File: src/rtl/imem_loader_if.sv
// Byte-stream input and instruction-RAM write side of the boot loader,
// plus the status lines the rest of the SoC watches.
interface imem_loader_if;
    logic        in_valid;
    logic [7:0]  in_data;
    logic        in_ready;
    logic        mem_we;
    logic [31:0] mem_addr;
    logic [31:0] mem_wdata;
    logic        core_rst;
    logic        done;
    logic        err;
    logic        busy;

    // Byte source / status observer
    modport master (
        output in_valid, in_data,
        input  in_ready, mem_we, mem_addr, mem_wdata, core_rst, done, err, busy
    );

    // Loader
    modport slave (
        input  in_valid, in_data,
        output in_ready, mem_we, mem_addr, mem_wdata, core_rst, done, err, busy
    );
endinterface

File: src/rtl/imem_loader.sv
// Boot-time program loader: parses a framed byte stream (SYNC, LEN, data,
// CSUM), writes little-endian words into instruction RAM at consecutive word
// addresses and releases the core from reset once a frame checks out.
module imem_loader #(
    parameter logic [31:0] BASE_ADDR   = 32'h0000_0000,
    parameter int unsigned DEPTH_WORDS = 1024,
    parameter int unsigned TIMEOUT     = 100000,
    parameter logic [7:0]  SYNC_BYTE   = 8'hA5
) (
    input  logic         clk,
    input  logic         rst,
    imem_loader_if.slave bus
);
    localparam int unsigned IDLE_W = $clog2(TIMEOUT);

    typedef enum logic [2:0] {
        S_SYNC,
        S_LEN,
        S_DATA,
        S_CSUM,
        S_DONE,
        S_ERR
    } state_t;

    state_t             state;
    logic [1:0]         byte_cnt;
    logic [31:0]        len;
    logic [31:0]        word_idx;
    logic [23:0]        word_buf;
    logic [7:0]         sum;
    logic [IDLE_W-1:0]  idle_cnt;

    logic               xfer;
    logic [31:0]        len_next;

    // Transfer qualifier and the length word as it stands with the current byte shifted in
    always_comb begin
        xfer     = bus.in_valid & bus.in_ready;
        len_next = {bus.in_data, len[31:8]};
    end

    // Frame parser, RAM write strobe and all status outputs, registered together
    always_ff @(posedge clk or posedge rst) begin
        if (rst) begin
            state         <= S_SYNC;
            byte_cnt      <= '0;
            len           <= '0;
            word_idx      <= '0;
            word_buf      <= '0;
            sum           <= '0;
            idle_cnt      <= '0;
            bus.in_ready  <= 1'b1;
            bus.mem_we    <= 1'b0;
            bus.mem_addr  <= BASE_ADDR;
            bus.mem_wdata <= '0;
            bus.core_rst  <= 1'b1;
            bus.done      <= 1'b0;
            bus.err       <= 1'b0;
            bus.busy      <= 1'b0;
        end else begin
            bus.mem_we <= 1'b0;
            if (xfer) begin
                idle_cnt <= '0;
            end

            case (state)
                S_SYNC: begin
                    if (xfer && bus.in_data == SYNC_BYTE) begin
                        state    <= S_LEN;
                        bus.err  <= 1'b0;
                        bus.busy <= 1'b1;
                        byte_cnt <= '0;
                        word_idx <= '0;
                        sum      <= '0;
                    end
                end
                S_LEN: begin
                    if (xfer) begin
                        len      <= len_next;
                        byte_cnt <= byte_cnt + 2'd1;
                        if (byte_cnt == 2'd3) begin
                            if (len_next > DEPTH_WORDS) begin
                                state        <= S_ERR;
                                bus.in_ready <= 1'b0;
                                bus.busy     <= 1'b0;
                            end else if (len_next == '0) begin
                                state <= S_CSUM;
                            end else begin
                                state <= S_DATA;
                            end
                        end
                    end
                end
                S_DATA: begin
                    if (xfer) begin
                        sum      <= sum + bus.in_data;
                        byte_cnt <= byte_cnt + 2'd1;
                        word_buf <= {bus.in_data, word_buf[23:8]};
                        if (byte_cnt == 2'd3) begin
                            bus.mem_we    <= 1'b1;
                            bus.mem_wdata <= {bus.in_data, word_buf};
                            bus.mem_addr  <= BASE_ADDR + (word_idx << 2);
                            word_idx      <= word_idx + 32'd1;
                            if (word_idx == len - 32'd1) begin
                                state <= S_CSUM;
                            end
                        end
                    end
                end
                S_CSUM: begin
                    if (xfer) begin
                        state        <= (bus.in_data == sum) ? S_DONE : S_ERR;
                        bus.in_ready <= 1'b0;
                        bus.busy     <= 1'b0;
                        if (bus.in_data == sum) begin
                            bus.done     <= 1'b1;
                            bus.core_rst <= 1'b0;
                        end
                    end
                end
                S_ERR: begin
                    bus.err      <= 1'b1;
                    bus.in_ready <= 1'b1;
                    state        <= S_SYNC;
                end
                S_DONE: begin
                end
                default: begin
                    state <= S_SYNC;
                end
            endcase

            // Idle watchdog inside a frame; overrides the case above only on non-transfer cycles
            if ((state == S_LEN || state == S_DATA || state == S_CSUM) && !xfer) begin
                if (idle_cnt == IDLE_W'(TIMEOUT - 1)) begin
                    state        <= S_ERR;
                    bus.in_ready <= 1'b0;
                    bus.busy     <= 1'b0;
                end else begin
                    idle_cnt <= idle_cnt + IDLE_W'(1);
                end
            end
        end
    end
endmodule

File: src/flat_wrapper.sv
// flat-port wrapper written by rule: the top's interface ports become plain ports
module imem_loader_flat 
#(
    parameter logic [31:0] BASE_ADDR   = 32'h0000_0000,
    parameter int unsigned DEPTH_WORDS = 1024,
    parameter int unsigned TIMEOUT     = 100000,
    parameter logic [7:0]  SYNC_BYTE   = 8'hA5
)
  (clk, rst, bus_in_valid, bus_in_data, bus_in_ready, bus_mem_we, bus_mem_addr, bus_mem_wdata, bus_core_rst, bus_done, bus_err, bus_busy);
  imem_loader_if bus_i ();
  input  logic clk;
  input  logic rst;
  input wire logic [$bits(bus_i.in_valid)-1:0] bus_in_valid;
  input wire logic [$bits(bus_i.in_data)-1:0] bus_in_data;
  output wire logic [$bits(bus_i.in_ready)-1:0] bus_in_ready;
  output wire logic [$bits(bus_i.mem_we)-1:0] bus_mem_we;
  output wire logic [$bits(bus_i.mem_addr)-1:0] bus_mem_addr;
  output wire logic [$bits(bus_i.mem_wdata)-1:0] bus_mem_wdata;
  output wire logic [$bits(bus_i.core_rst)-1:0] bus_core_rst;
  output wire logic [$bits(bus_i.done)-1:0] bus_done;
  output wire logic [$bits(bus_i.err)-1:0] bus_err;
  output wire logic [$bits(bus_i.busy)-1:0] bus_busy;
  assign bus_i.in_valid = bus_in_valid;
  assign bus_i.in_data = bus_in_data;
  assign bus_in_ready = bus_i.in_ready;
  assign bus_mem_we = bus_i.mem_we;
  assign bus_mem_addr = bus_i.mem_addr;
  assign bus_mem_wdata = bus_i.mem_wdata;
  assign bus_core_rst = bus_i.core_rst;
  assign bus_done = bus_i.done;
  assign bus_err = bus_i.err;
  assign bus_busy = bus_i.busy;
  imem_loader #(.BASE_ADDR(BASE_ADDR), .DEPTH_WORDS(DEPTH_WORDS), .TIMEOUT(TIMEOUT), .SYNC_BYTE(SYNC_BYTE)) u_core (.clk(clk), .rst(rst), .bus(bus_i));
endmodule
File: config.mk
export PLATFORM = asap7
export DESIGN_NAME = imem_loader_flat
export DESIGN_NICKNAME = d
export VERILOG_FILES = /design/src/rtl/imem_loader_if.sv /design/src/rtl/imem_loader.sv /design/src/flat_wrapper.sv
export SDC_FILE = /design/constraint.sdc
export NUM_CORES = 1
export LEC_CHECK = 0
export BUFFER_PORTS_ARGS = -buffer_cell BUFx2_ASAP7_75t_R
export CAP_MARGIN = 20
export CELL_PAD_IN_SITES_DETAIL_PLACEMENT = 0
export CELL_PAD_IN_SITES_GLOBAL_PLACEMENT = 1
export CORE_UTILIZATION = 45
export CORNER = TC
export CTS_BUF_LIST = BUFx8_ASAP7_75t_R BUFx16f_ASAP7_75t_R
export DETAILED_ROUTE_END_ITERATION = 6
export GPL_TIMING_DRIVEN = 1
export MAX_ROUTING_LAYER = M5
export PLACE_DENSITY_LB_ADDON = 0.1
export RECOVER_POWER = 25
export SYNTH_ARGS = -nofsm -noshare
export SYNTH_HDL_FRONTEND = slang
export SYNTH_SLANG_ARGS = --single-unit
export TNS_END_PERCENT = 10
File: constraint.sdc
# times in ps, capacitances in fF
create_clock -name clk -period 860 [get_ports clk]
set_input_delay 172 -clock clk [delete_from_list [all_inputs] [get_ports clk]]
set_output_delay 172 -clock clk [all_outputs]
set_load 0.5 [all_outputs]
# Word level (Yosys, flattened, before mapping)
# Index checks and enable logic that the tools add are counted.
# op_classes
add_sub_neg	5
n_mul	0
n_div	0
order_cmp	1
eq_ne	14
shifts	0
muxes	46
bitwise_logic	1
n_reduce_logical	19
# op_table
operator	count
$mux W32	3
$pmux W32 S2	1
$mux W17	3
$add A32 B1 Y32 const B	1
$eq A32 B32 Y1	1
$gt A32 B11 Y1 const B	1
$logic_not A32 Y1	1
$sub A32 B1 Y32 const B	1
$mux W3	10
$mux W1	19
$add A17 B1 Y17 const B	1
$eq A17 B17 Y1 const B	1
$mux W8	2
$pmux W8 S2	1
$pmux W3 S5	1
$reduce_and A3 Y1	4
$add A8 B8 Y8	1
$eq A8 B8 Y1	1
$eq A8 B8 Y1 const B	1
$ne A2 B1 Y1 const B	4
$eq A3 B2 Y1 const B	2
$eq A3 B3 Y1 const B	2
$pmux W1 S3	2
$reduce_and A2 Y1	3
14 further kinds	19
# word_totals
register_bits	186
latch_bits	0
mem_bits_rw	0
rom_bits	0
in_bits	11
output_inout_bits	70
mem_count	0

# Longest topological paths before layout
# Gate-level depths: netlist (run 1).
# logic_depth
ltp_word	8
mapped_depth	14
ltp_nobuf	14

# Worst setup path before layout (run 1)
# Ideal clock, no wire load.
# synth_timing
kind	in2reg
start	input bus_in_data[0]
end	register u_core.sum[7]
arrival_time_ps	485.9
t_required_ps	841.1
slack_ps	355.2
path_stages	14
path_buffers	1
path_cell_list	BUFx3 NAND2x1 FAx1 FAx1 INVx1 FAx1 INVx1 FAx1 INVx1 FAx1 FAx1 XNOR2x2 AO21x1 OA21x2
# synth_via
elab_chain_len	4
elab_cells_between_ends	7
cone_classes	1 x add/sub; 2 x eq/ne; 2 x mux; 2 x reduce/logical
# synth_rtl
element	line	rtl
start: declaration	flat_wrapper.sv:14	input wire logic [$bits(bus_i.in_data)-1:0] bus_in_data;
branches (longest 4 deep; another with $add A8 B8 Y8)	-	
end signal: assignment	imem_loader.sv:96	sum <= sum + bus.in_data;
end: declaration	imem_loader.sv:30	logic [7:0] sum;
# Parallel ways; which one is timed is not known. The select of a mux whose other input is x is not followed.
# A chain may end at the register's enable or synchronous reset.

==> out/results.tsv, run 1 <==
stage	metric	value	unit
place	post-place instance area	162	µm²
critical_path	Worst Path Required	823	ps
routing	M4 WL	152	µm
critical_path	Largest stage delay, worst path	311	ps
logic_synthesis	ys flop type	DFFASRHQNx1	
logic_synthesis	sequential element share of the synthesized area	0.476	
critical_path	r2r worst-path depth	7	
place	PortBufs	78	
logic_synthesis	XOR/XNOR Fraction of Synth Area	0.0791	
routing	DR iter-0 viols	227	
status	status	finished, violations left	
cells_and_area	Layout area overhead	14.5	%
timing	Setup-failing EPs final	0	
clocking	H-tree levels	4	
pwr	switching power	0.208	mW
hold_path	hold depth	1	
routing	vias	9346	
critical_path	delay-heaviest family, CP	buffers and inverters	
floorplan	Die X	20.1	µm
pwr	Cell Pwr Density	3860	nW/µm²
floorplan	Starting Density	0.460	
timing	Peak Freq	1.68	GHz
grt	M4 usage	0.0180	
cells_and_area	Core Util, Final	0.526	
routing	DRC	0	
logic_synthesis	largest family of logic cells by synthesized area	simple AND/OR/NAND/NOR gates	
pwr	switching share of power	0.318	
clocking	TritonCTS buffer count	17	
logic_synthesis	Post-Syn Area	148	µm²
routing	Routed Antenna Nets	0	
critical_path	R2R setup slack	333	ps
logic_synthesis	Synth Area per Inst	0.149	µm²
grt	M2 GRT Util	0.219	
pwr	Flop pwr share	0.399	
critical_path	Critical Path Start Type	primary input	
timing	slew margin rel.	-1.61	
floorplan	DIE AREA	406	µm²
timing	Worst Max-Slew Pin Slew	835	ps
logic_synthesis	Mapped Cells	995	
timing	final hold vios	0	
critical_path	Worst Path Buf+Inv	2	
critical_path	crit path kind	in2async	
critical_path	CP Cell Sequence	BUFx2 -> INVx1	
critical_path	Crit-path slowest cell	INVx1	
logic_synthesis	synth unique cells	40	
pwr	Clk pwr share	0.398	
grt	total gr overflow	0	
cells_and_area	Antenna diodes	0	
timing	RSZ-0062 raised after global routing	no	
job	max_cap viols	1	
timing	Pins Over Slew Limit	92	
clocking	Clock transition at path regs	15	ps
place	GP Congestion	0.596	
logic_synthesis	Simple-Gate Fraction of Synth Area	0.215	
clocking	Post-CTS Setup Bufs	0	
critical_path	Worst Setup End Kind	async pin	
logic_synthesis	Seq cells post-synth	186	
clocking	CTS tree	built	
routing	wl on M2	1260	µm
timing	Final Cycle Share	0.694	
cells_and_area	cell area after layout	170	µm²
timing	minimum clock period	597	ps
clocking	clk buf depth	2	
grt	GR Util M3	0.161	
floorplan	Ports	81	
cells_and_area	share of layout cells above drive strength 1	0.312	
clocking	CTS resizes	0	
cells_and_area	NumNets Final	1244	
logic_synthesis	Compound-Gate Fraction of Synth Area	0.155	
pwr	Int Pwr	0.446	mW
critical_path	Max FO, Critical Path	91	
grt	Top Usage Layer GRT	M2	
floorplan	core area	322	µm²
logic_synthesis	yosys warns	1	
routing	Vias/cell	6.82	
floorplan	row cnt	66	
pwr	Comb power frac	0.204	
logic_synthesis	asr flop ratio synth	1.00	
hold_path	Hold Path Class	reg2reg	
grt	Global Route Usage Sum	0.111	
pwr	Pleak	135	nW
clocking	clock latency on the worst-skew pair	81	ps
timing	Total Neg Setup Slack	0	ps
critical_path	critical path arrival	560	ps
grt	first-pass GRT wire length	4410	µm
routing	Avg WL per Cell	2.05	µm
place	Detail Placement HPWL	2010	µm
clocking	Root Buffer	BUFx8	
status	failing checks	capacitance limit, slew limit	
critical_path	WP depth	2	
routing	TritonRoute pass-1 iters	3	
cells_and_area	Fillers	1764	
routing	M3 routed WL	1340	µm
clocking	CTS Hold Bufs	0	
pwr	worst vdd ir	2.28	mV
clocking	TritonCTS sink count	186	
timing	Max Clock Skew	7.81	ps
grt	largest net degree at the start of global routing	97	
grt	number of global-route vias before repair	8305	
logic_synthesis	adder-cell share of the synthesized area	0.00915	
routing	Post-Route WL	2810	µm
pwr	Design Power	0.654	mW
floorplan	Die H	20.1	µm
[Yosys cell counts (2+ instances only)]
cell,number,area (µm²)
FAx1,6,1.22
NOR2x1,15,1.31
NAND2x1,105,9.19
DFFASRHQNx1,186,70.5
AO31x2,4,0.933
AND5x1,7,0.816
AO21x1,29,2.54
BUFx2,51,3.72
INVx2,2,0.117
AOI21x1,39,4.55
OR3x1,26,2.27
OR5x1,10,1.17
AOI221x1,2,0.408
OA211x2,14,1.63
AND2x2,60,5.25
XNOR2x2,36,5.77
AOI22x1,2,0.292
AO32x1,2,0.233
BUFx3,6,0.525
INVx1,121,5.29
AND4x1,17,1.74
OA21x2,97,9.90
AND3x1,49,4.29
NAND3x1,2,0.321
AO22x1,3,0.394
XOR2x2,36,5.77
OR4x1,23,2.35
NOR3x1,5,0.802
AND5x2,3,0.875
OR2x2,13,1.14
OAI21x1,15,1.75
[kinds of logic (layout without fill, tap and decap cells)]
group	after synthesis	in the layout
AOI/OAI and AO/OA	209	209
xor gates and xnor gates	73	73
adders and majority gates	7	7
buffers and inverters	181	239
DFF	186	186
other	2	188
and+or+nand+nor	337	337
[final timing paths]
path                                              from                                  end
setup reg to reg             u_core.state[1]$_DFF_PP0_      u_core.word_idx[17]$_DFFE_PP0P_
setup / recovery                                   rst      u_core.bus.core_rst$_DFFE_PP1P_
hold reg to reg            u_core.bus.done$_DFFE_PP0P_          u_core.bus.done$_DFFE_PP0P_
min in group asynchronous                          rst  u_core.bus.mem_addr[13]$_DFFE_PP0P_
max in group clk             u_core.state[1]$_DFF_PP0_      u_core.word_idx[17]$_DFFE_PP0P_
hold / removal             u_core.bus.done$_DFFE_PP0P_          u_core.bus.done$_DFFE_PP0P_
[power by group through the flow]
stage / Sequential, mW / Clock, mW / Combinational (mW)
2_1_floorplan: 0.249 / 0 / 0.132
3_3_place_gp: 0.264 / 0 / 0.132
3_5_place_dp: 0.265 / 0 / 0.133
4_1_cts: 0.260 / 0.265 / 0.133
5_1_grt: 0.263 / 0.273 / 0.140
6_report: 0.261 / 0.260 / 0.133
[per-layer routing]
| metal | up-vias | share of wire |
|---|---|---|
| M7 | - | 0 |
| M3 | 350 | 0.48 |
| M2 | 5397 | 0.45 |
| M1 | 3540 | - |
| M5 | 0 | 0.021 |
| M4 | 59 | 0.054 |
| M6 | 0 | 0 |
[stage by stage]
| step | hold WS, ps | std cells | worst slack, ps |
|---|---|---|---|
| floorplan | 53.8 | 1181 | 333 |
| global placement | 56.2 | 1340 | 275 |
| detailed placement | 56.4 | 1340 | 268 |
| CTS | 57.1 | 1371 | 342 |
| global route | 58.6 | 1371 | 229 |
| finish | 56.9 | 1371 | 263 |
[registers in the layout, indices dropped and copies added, names as in the netlist, 2 cells and up]
signal,count
u_core.byte_cnt,2
u_core.word_buf,24
u_core.len,32
u_core.bus.mem_addr,30
u_core.sum,8
u_core.bus.mem_wdata,32
u_core.word_idx,32
u_core.idle_cnt,17
u_core.state,3
[cell usage in the layout, fill, tap and decap left out, drive strengths merged, types with 13 or more instances in the layout]
master / netlist / routed
AND2: 61 / 61
AND3: 50 / 50
AND4: 17 / 17
AO21: 30 / 30
AOI21: 39 / 39
BUF: 58 / 105
DFFASRHQN: 186 / 186
INV: 123 / 132
NAND2: 105 / 105
NOR2: 15 / 15
OA21: 97 / 97
OA211: 14 / 14
OAI21: 15 / 15
OR2: 13 / 13
OR3: 26 / 26
OR4: 23 / 23
TIEHI: 1 / 186
XNOR2: 37 / 37
XOR2: 36 / 36
[cell type report]
cell class | instances | area (µm²) | share of cell area
Tie cell | 188 | 8.22 | 0.0485
Sequential cell | 186 | 70.5 | 0.416
Clock inverter | 11 | 1.49 | 0.00877
Clock buffer | 20 | 5.83 | 0.0344
Inverter | 123 | 5.44 | 0.0321
Timing Repair Buffer | 85 | 6.47 | 0.0382
Multi-Input combinational cell | 626 | 67.8 | 0.400
Tap cell | 132 | 3.85 | 0.0227
No activity file was read; power rests on OpenSTA's default activity.
==> run 2: changes to the inputs <==
--- a/config.mk
+++ b/config.mk
@@ -9,7 +9,7 @@
 export CAP_MARGIN = 20
 export CELL_PAD_IN_SITES_DETAIL_PLACEMENT = 0
 export CELL_PAD_IN_SITES_GLOBAL_PLACEMENT = 1
-export CORE_UTILIZATION = 45
+export CORE_UTILIZATION = 50
 export CORNER = TC
 export CTS_BUF_LIST = BUFx8_ASAP7_75t_R BUFx16f_ASAP7_75t_R
 export DETAILED_ROUTE_END_ITERATION = 6
==> constraint.sdc (replaced) <==
# times in ps, capacitances in fF
create_clock -name clk -period 580 [get_ports clk]
set_input_delay 116 -clock clk [delete_from_list [all_inputs] [get_ports clk]]
set_output_delay 116 -clock clk [all_outputs]
set_load 0.5 [all_outputs]
==> out/results.tsv, run 2 (synthesized netlist as in run 1, its figures left out) <==
stage	metric	value	unit
status	status	complete, no violations	
pwr	Cell Pwr Density	5700	nW/µm²
place	GP Congestion	0.593	
clocking	CTS tree	built	
timing	Peak Freq	2.13	GHz
critical_path	CP Launch Point	u_core.state[1]$_DFF_PP0_	
cells_and_area	most frequent cells in the layout	186 x DFFASRHQNx1, 186 x TIEHIx1, 119 x INVx1, 105 x NAND2x1, 97 x OA21x2	
place	Detail Placement HPWL	1980	µm
floorplan	Die X	19.2	µm
routing	vias	9393	
place	post-place instance area	163	µm²
clocking	Post-CTS Setup Bufs	0	
cells_and_area	share of layout cells above drive strength 1	0.313	
critical_path	crit path kind	reg2reg	
clocking	CTS Hold Bufs	0	
critical_path	R2R setup slack	110	ps
cells_and_area	register area	70.5	µm²
critical_path	Largest stage delay, worst path	88	ps
routing	wl on M2	1190	µm
timing	Pins Over Slew Limit	0	
critical_path	reg2reg end	u_core.word_idx[17]$_DFFE_PP0P_	
critical_path	CP Cell Sequence	INVx2 -> AND5x2 -> AOI22x1 -> OR5x1 -> OR4x1 -> XOR2x2 -> AND2x2	
cells_and_area	cell area after layout	170	µm²
cells_and_area	Antenna diodes	0	
pwr	switching power	0.309	mW
routing	DRC	0	
clocking	Root Buffer	BUFx8	
critical_path	Worst Setup EP	u_core.word_idx[17]$_DFFE_PP0P_	
timing	Final Cycle Share	0.811	
grt	Global Route Usage Sum	0.120	
cells_and_area	Layout area overhead	14.6	%
timing	RSZ-0062 raised after global routing	no	
routing	DR iter-0 viols	277	
timing	Max Clock Skew	8.10	ps
pwr	Clk pwr share	0.399	
routing	Avg WL per Cell	2.00	µm
clocking	CTS resizes	0	
timing	Setup-failing EPs final	0	
floorplan	row cnt	63	
hold_path	HP Start	u_core.bus.done$_DFFE_PP0P_	
grt	first-pass GRT wire length	4380	µm
clocking	TritonCTS sink count	186	
timing	final hold vios	0	
routing	Routed Antenna Nets	0	
place	DP Worst Slack	94.4	ps
place	PortBufs	78	
pwr	Pleak	136	nW
critical_path	Critical Path Start Type	flip-flop	
critical_path	Max FO, Critical Path	16	
grt	number of global-route vias before repair	8371	
routing	M3 routed WL	1320	µm
routing	Vias/cell	6.87	
floorplan	Ports	81	
clocking	clk buf depth	2	
clocking	Clock transition at path regs	16	ps
pwr	Design Power	0.969	mW
grt	largest net degree at the start of global routing	92	
critical_path	WP depth	7	
clocking	TritonCTS buffer count	17	
pwr	Flop pwr share	0.399	
floorplan	Die H	19.2	µm
cells_and_area	Fillers	1583	
routing	M4 WL	175	µm
critical_path	r2r worst-path depth	7	
timing	Total Neg Setup Slack	0	ps
critical_path	Worst Path Buf+Inv	1	
routing	Post-Route WL	2730	µm
critical_path	Worst Setup End Kind	flip-flop	
pwr	Int Pwr	0.660	mW
hold_path	Hold Path Class	reg2reg	
cells_and_area	NumNets Final	1246	
cells_and_area	multi-input logic area	67.8	µm²
timing	slew margin rel.	0.270	
grt	total gr overflow	0	
floorplan	Starting Density	0.507	
timing	minimum clock period	470	ps
critical_path	r2r startpoint	u_core.state[1]$_DFF_PP0_	
cells_and_area	Regs by FF count	u_core.bus.mem_wdata x32, u_core.len x32, u_core.word_idx x32	
pwr	Comb power frac	0.202	
critical_path	Worst Path Required	638	ps
clocking	H-tree levels	4	
critical_path	critical path arrival	528	ps
critical_path	Crit-path slowest cell	DFFASRHQNx1	
timing	Worst Max-Slew Pin Slew	234	ps
critical_path	delay-heaviest family, CP	simple AND/OR/NAND/NOR gates	
job	max_cap viols	0	
pwr	worst vdd ir	3.17	mV
routing	TritonRoute pass-1 iters	4	
pwr	switching share of power	0.319	
timing	Setup WS post-layout	110	ps
clocking	clock latency on the worst-skew pair	81	ps
floorplan	core area	292	µm²
floorplan	DIE AREA	369	µm²
run 2: final cells by class:
cell class | instances | share of cell area
repair buffers | 87 | 0.0393
clock inverters | 11 | 0.00978
flip-flops and latches | 186 | 0.415
well taps | 126 | 0.0216
clock buffers | 20 | 0.0343
tie cells | 188 | 0.0484
inverters | 123 | 0.0323
multi-input cells | 626 | 0.399
run 2: through the flow:
step,cells,hold slack [ps],util
floorplan,1181,53.8,-
global placement,1336,56.6,0.557
detailed placement,1336,55.4,0.557
CTS,1367,56.4,0.582
global route,1367,58.0,0.582
finish,1367,56.9,0.582
run 2: how the worst min path moves through the flow:
stage / endpoint / slack (ps) / cells past startpoint
global placement: u_core.bus.done$_DFFE_PP0P_ / 57 / 1
finish: u_core.bus.done$_DFFE_PP0P_ / 57 / 1
floorplan: u_core.bus.done$_DFFE_PP0P_ / 54 / 1
CTS: u_core.bus.done$_DFFE_PP0P_ / 56 / 1
detailed placement: u_core.bus.done$_DFFE_PP0P_ / 55 / 1
global route: u_core.bus.done$_DFFE_PP0P_ / 58 / 1
run 2: routing by layer:
layer  GRT usage  vias to the layer above  share of wire
M1             -                     3544              -
M2         0.240                     5387           0.44
M3         0.175                      408           0.48
M4        0.0189                       54          0.064
M5        0.0183                        0          0.017
M6             -                        0              0
M7             -                        -              0
run 2: worst register-to-register path, stage by stage, from the launching register on:
cell	delay, ps
DFFASRHQNx1	88
INVx2	34
AND5x2	72
AOI22x1	42
OR5x1	79
OR4x1	69
XOR2x2	46
AND2x2	19
run 2: power groups by stage:
stage          clock network [mW]  logic [mW]  registers (mW)
5_1_grt                     0.402       0.206           0.390
2_1_floorplan                   0       0.195           0.369
6_report                    0.387       0.196           0.387
3_5_place_dp                    0       0.196           0.393
3_3_place_gp                    0       0.194           0.393
4_1_cts                     0.390       0.196           0.387
==> run 3: changes to the inputs <==
==> constraint.sdc (replaced) <==
# times in ps, capacitances in fF
create_clock -name clk -period 470 [get_ports clk]
set_input_delay 94 -clock clk [delete_from_list [all_inputs] [get_ports clk]]
set_output_delay 94 -clock clk [all_outputs]
set_load 0.5 [all_outputs]
==> out/results.tsv, run 3 (synthesized netlist as in run 1, its figures left out) <==
stage	metric	value	unit
status	status	finished, violations left	
status	failing checks	slew limit	
critical_path	r2r startpoint	u_core.sum[0]$_DFFE_PP0P_	
job	max_cap viols	0	
critical_path	R2R setup slack	63	ps
place	GP Congestion	0.607	
critical_path	CP Launch Point	u_core.sum[0]$_DFFE_PP0P_	
routing	vias	9523	
critical_path	Worst Path Required	530	ps
grt	number of global-route vias before repair	8650	
timing	Pins Over Slew Limit	92	
routing	top sig layer	M5	
place	PortBufs	78	
grt	largest net degree at the start of global routing	92	
floorplan	core area	292	µm²
routing	Post-Route WL	2770	µm
pwr	Comb power frac	0.212	
pwr	Pleak	139	nW
timing	Total Neg Setup Slack	0	ps
timing	Worst Max-Slew Pin Slew	428	ps
routing	Vias/cell	6.84	
critical_path	Max FO, Critical Path	3	
timing	RSZ-0062 raised after global routing	no	
pwr	Int Pwr	0.806	mW
clocking	Clock transition at path regs	16	ps
routing	Routed Antenna Nets	0	
cells_and_area	Fillers	1614	
timing	Peak Freq	2.46	GHz
floorplan	Die H	19.2	µm
cells_and_area	Regs by FF count	u_core.bus.mem_wdata x32, u_core.len x32, u_core.word_idx x32	
floorplan	row cnt	63	
grt	first-pass GRT wire length	4410	µm
cells_and_area	register area	70.5	µm²
timing	slew margin rel.	-0.338	
timing	Setup-failing EPs final	0	
clocking	TritonCTS sink count	186	
pwr	Clk pwr share	0.390	
critical_path	crit path kind	reg2reg	
clocking	CTS tree	built	
routing	TritonRoute pass-1 iters	4	
timing	Max Clock Skew	7.81	ps
cells_and_area	NumNets Final	1271	
pwr	worst vdd ir	3.66	mV
cells_and_area	share of layout cells above drive strength 1	0.326	
floorplan	DIE AREA	369	µm²
routing	DRC	0	
cells_and_area	Layout area overhead	15.8	%
place	Detail Placement HPWL	2010	µm
routing	M4 WL	207	µm
hold_path	Hold Path Class	in2reg	
clocking	H-tree levels	4	
timing	final hold vios	0	
grt	Global Route Usage Sum	0.122	
timing	Final Cycle Share	0.866	
pwr	Cell Pwr Density	6930	nW/µm²
pwr	Flop pwr share	0.398	
routing	M3 routed WL	1310	µm
cells_and_area	cell area after layout	172	µm²
cells_and_area	Antenna diodes	0	
clocking	clk buf depth	2	
grt	total gr overflow	0	
clocking	CTS Hold Bufs	0	
cells_and_area	most frequent cells in the layout	186 x DFFASRHQNx1, 186 x TIEHIx1, 121 x INVx1, 105 x NAND2x1, 97 x OA21x2	
routing	Avg WL per Cell	1.99	µm
timing	minimum clock period	407	ps
clocking	Root Buffer	BUFx8	
clocking	clock latency on the worst-skew pair	81	ps
place	post-place instance area	165	µm²
hold_path	HP Start	bus_in_data[1]	
critical_path	critical path arrival	467	ps
clocking	Post-CTS Setup Bufs	0	
clocking	TritonCTS buffer count	17	
cells_and_area	multi-input logic area	67.8	µm²
floorplan	Starting Density	0.507	
critical_path	Worst Setup End Kind	flip-flop	
pwr	switching share of power	0.322	
clocking	CTS resizes	0	
pwr	Design Power	1.19	mW
routing	DR iter-0 viols	282	
pwr	switching power	0.383	mW
floorplan	Die X	19.2	µm
routing	wl on M2	1200	µm
floorplan	Ports	81	
timing	worst hold slack	47.3	ps
critical_path	Critical Path Start Type	flip-flop	
[run 3: worst paths after layout]
| kind | end | depth (start not counted) |
|---|---|---|
| worst max-delay path | u_core.sum[7]$_DFFE_PP0P_ | 14 |
| worst min-delay path | u_core.word_buf[17]$_DFFE_PP0P_ | 2 |
| worst max register to register | u_core.sum[7]$_DFFE_PP0P_ | 14 |
| worst min register to register | u_core.bus.done$_DFFE_PP0P_ | 1 |
| max in group asynchronous | u_core.bus.mem_wdata[21]$_DFFE_PP0P_ | 3 |
| min in group asynchronous | u_core.bus.mem_addr[13]$_DFFE_PP0P_ | 2 |
[run 3: metal layers]
layer  vias up  GRT usage
M3         427      0.176
M6           0          -
M4          57     0.0199
M7           -          -
M5           0     0.0192
M1        3595          -
M2        5444      0.245
[run 3: stage by stage]
stage	instances	setup WS [ps]	utilization
floorplan	1181	20.5	-
global placement	1361	28.4	0.564
detailed placement	1361	26.9	0.564
CTS	1393	62.6	0.588
global route	1393	45.7	0.588
finish	1393	62.8	0.588
[run 3: power groups by stage]
stage	registers, mW	clock network (mW)	logic [mW]
finish	0.473	0.463	0.252
global route	0.477	0.482	0.265
CTS	0.473	0.467	0.253
detailed placement	0.481	0	0.252
global placement	0.481	0	0.250
floorplan	0.456	0	0.241
[run 3: worst max-delay path, cell delays in order, from the launching register on]
cell	delay, ps
DFFASRHQNx1	66
INVx1	18
NAND2x1	17
FAx1	24
FAx1	29
INVx1	18
FAx1	23
INVx1	17
FAx1	23
INVx1	17
FAx1	29
FAx1	27
XNOR2x2	36
AO21x1	20
OA21x2	21
[run 3: layout make-up]
cell class | count | share of cell area
tie cells | 188 | 0.0479
inverters | 123 | 0.0318
multi-input cells | 626 | 0.395
clock buffers | 18 | 0.0319
flip-flops and latches | 186 | 0.411
well taps | 126 | 0.0214
repair buffers | 112 | 0.0516
clock inverters | 14 | 0.00934
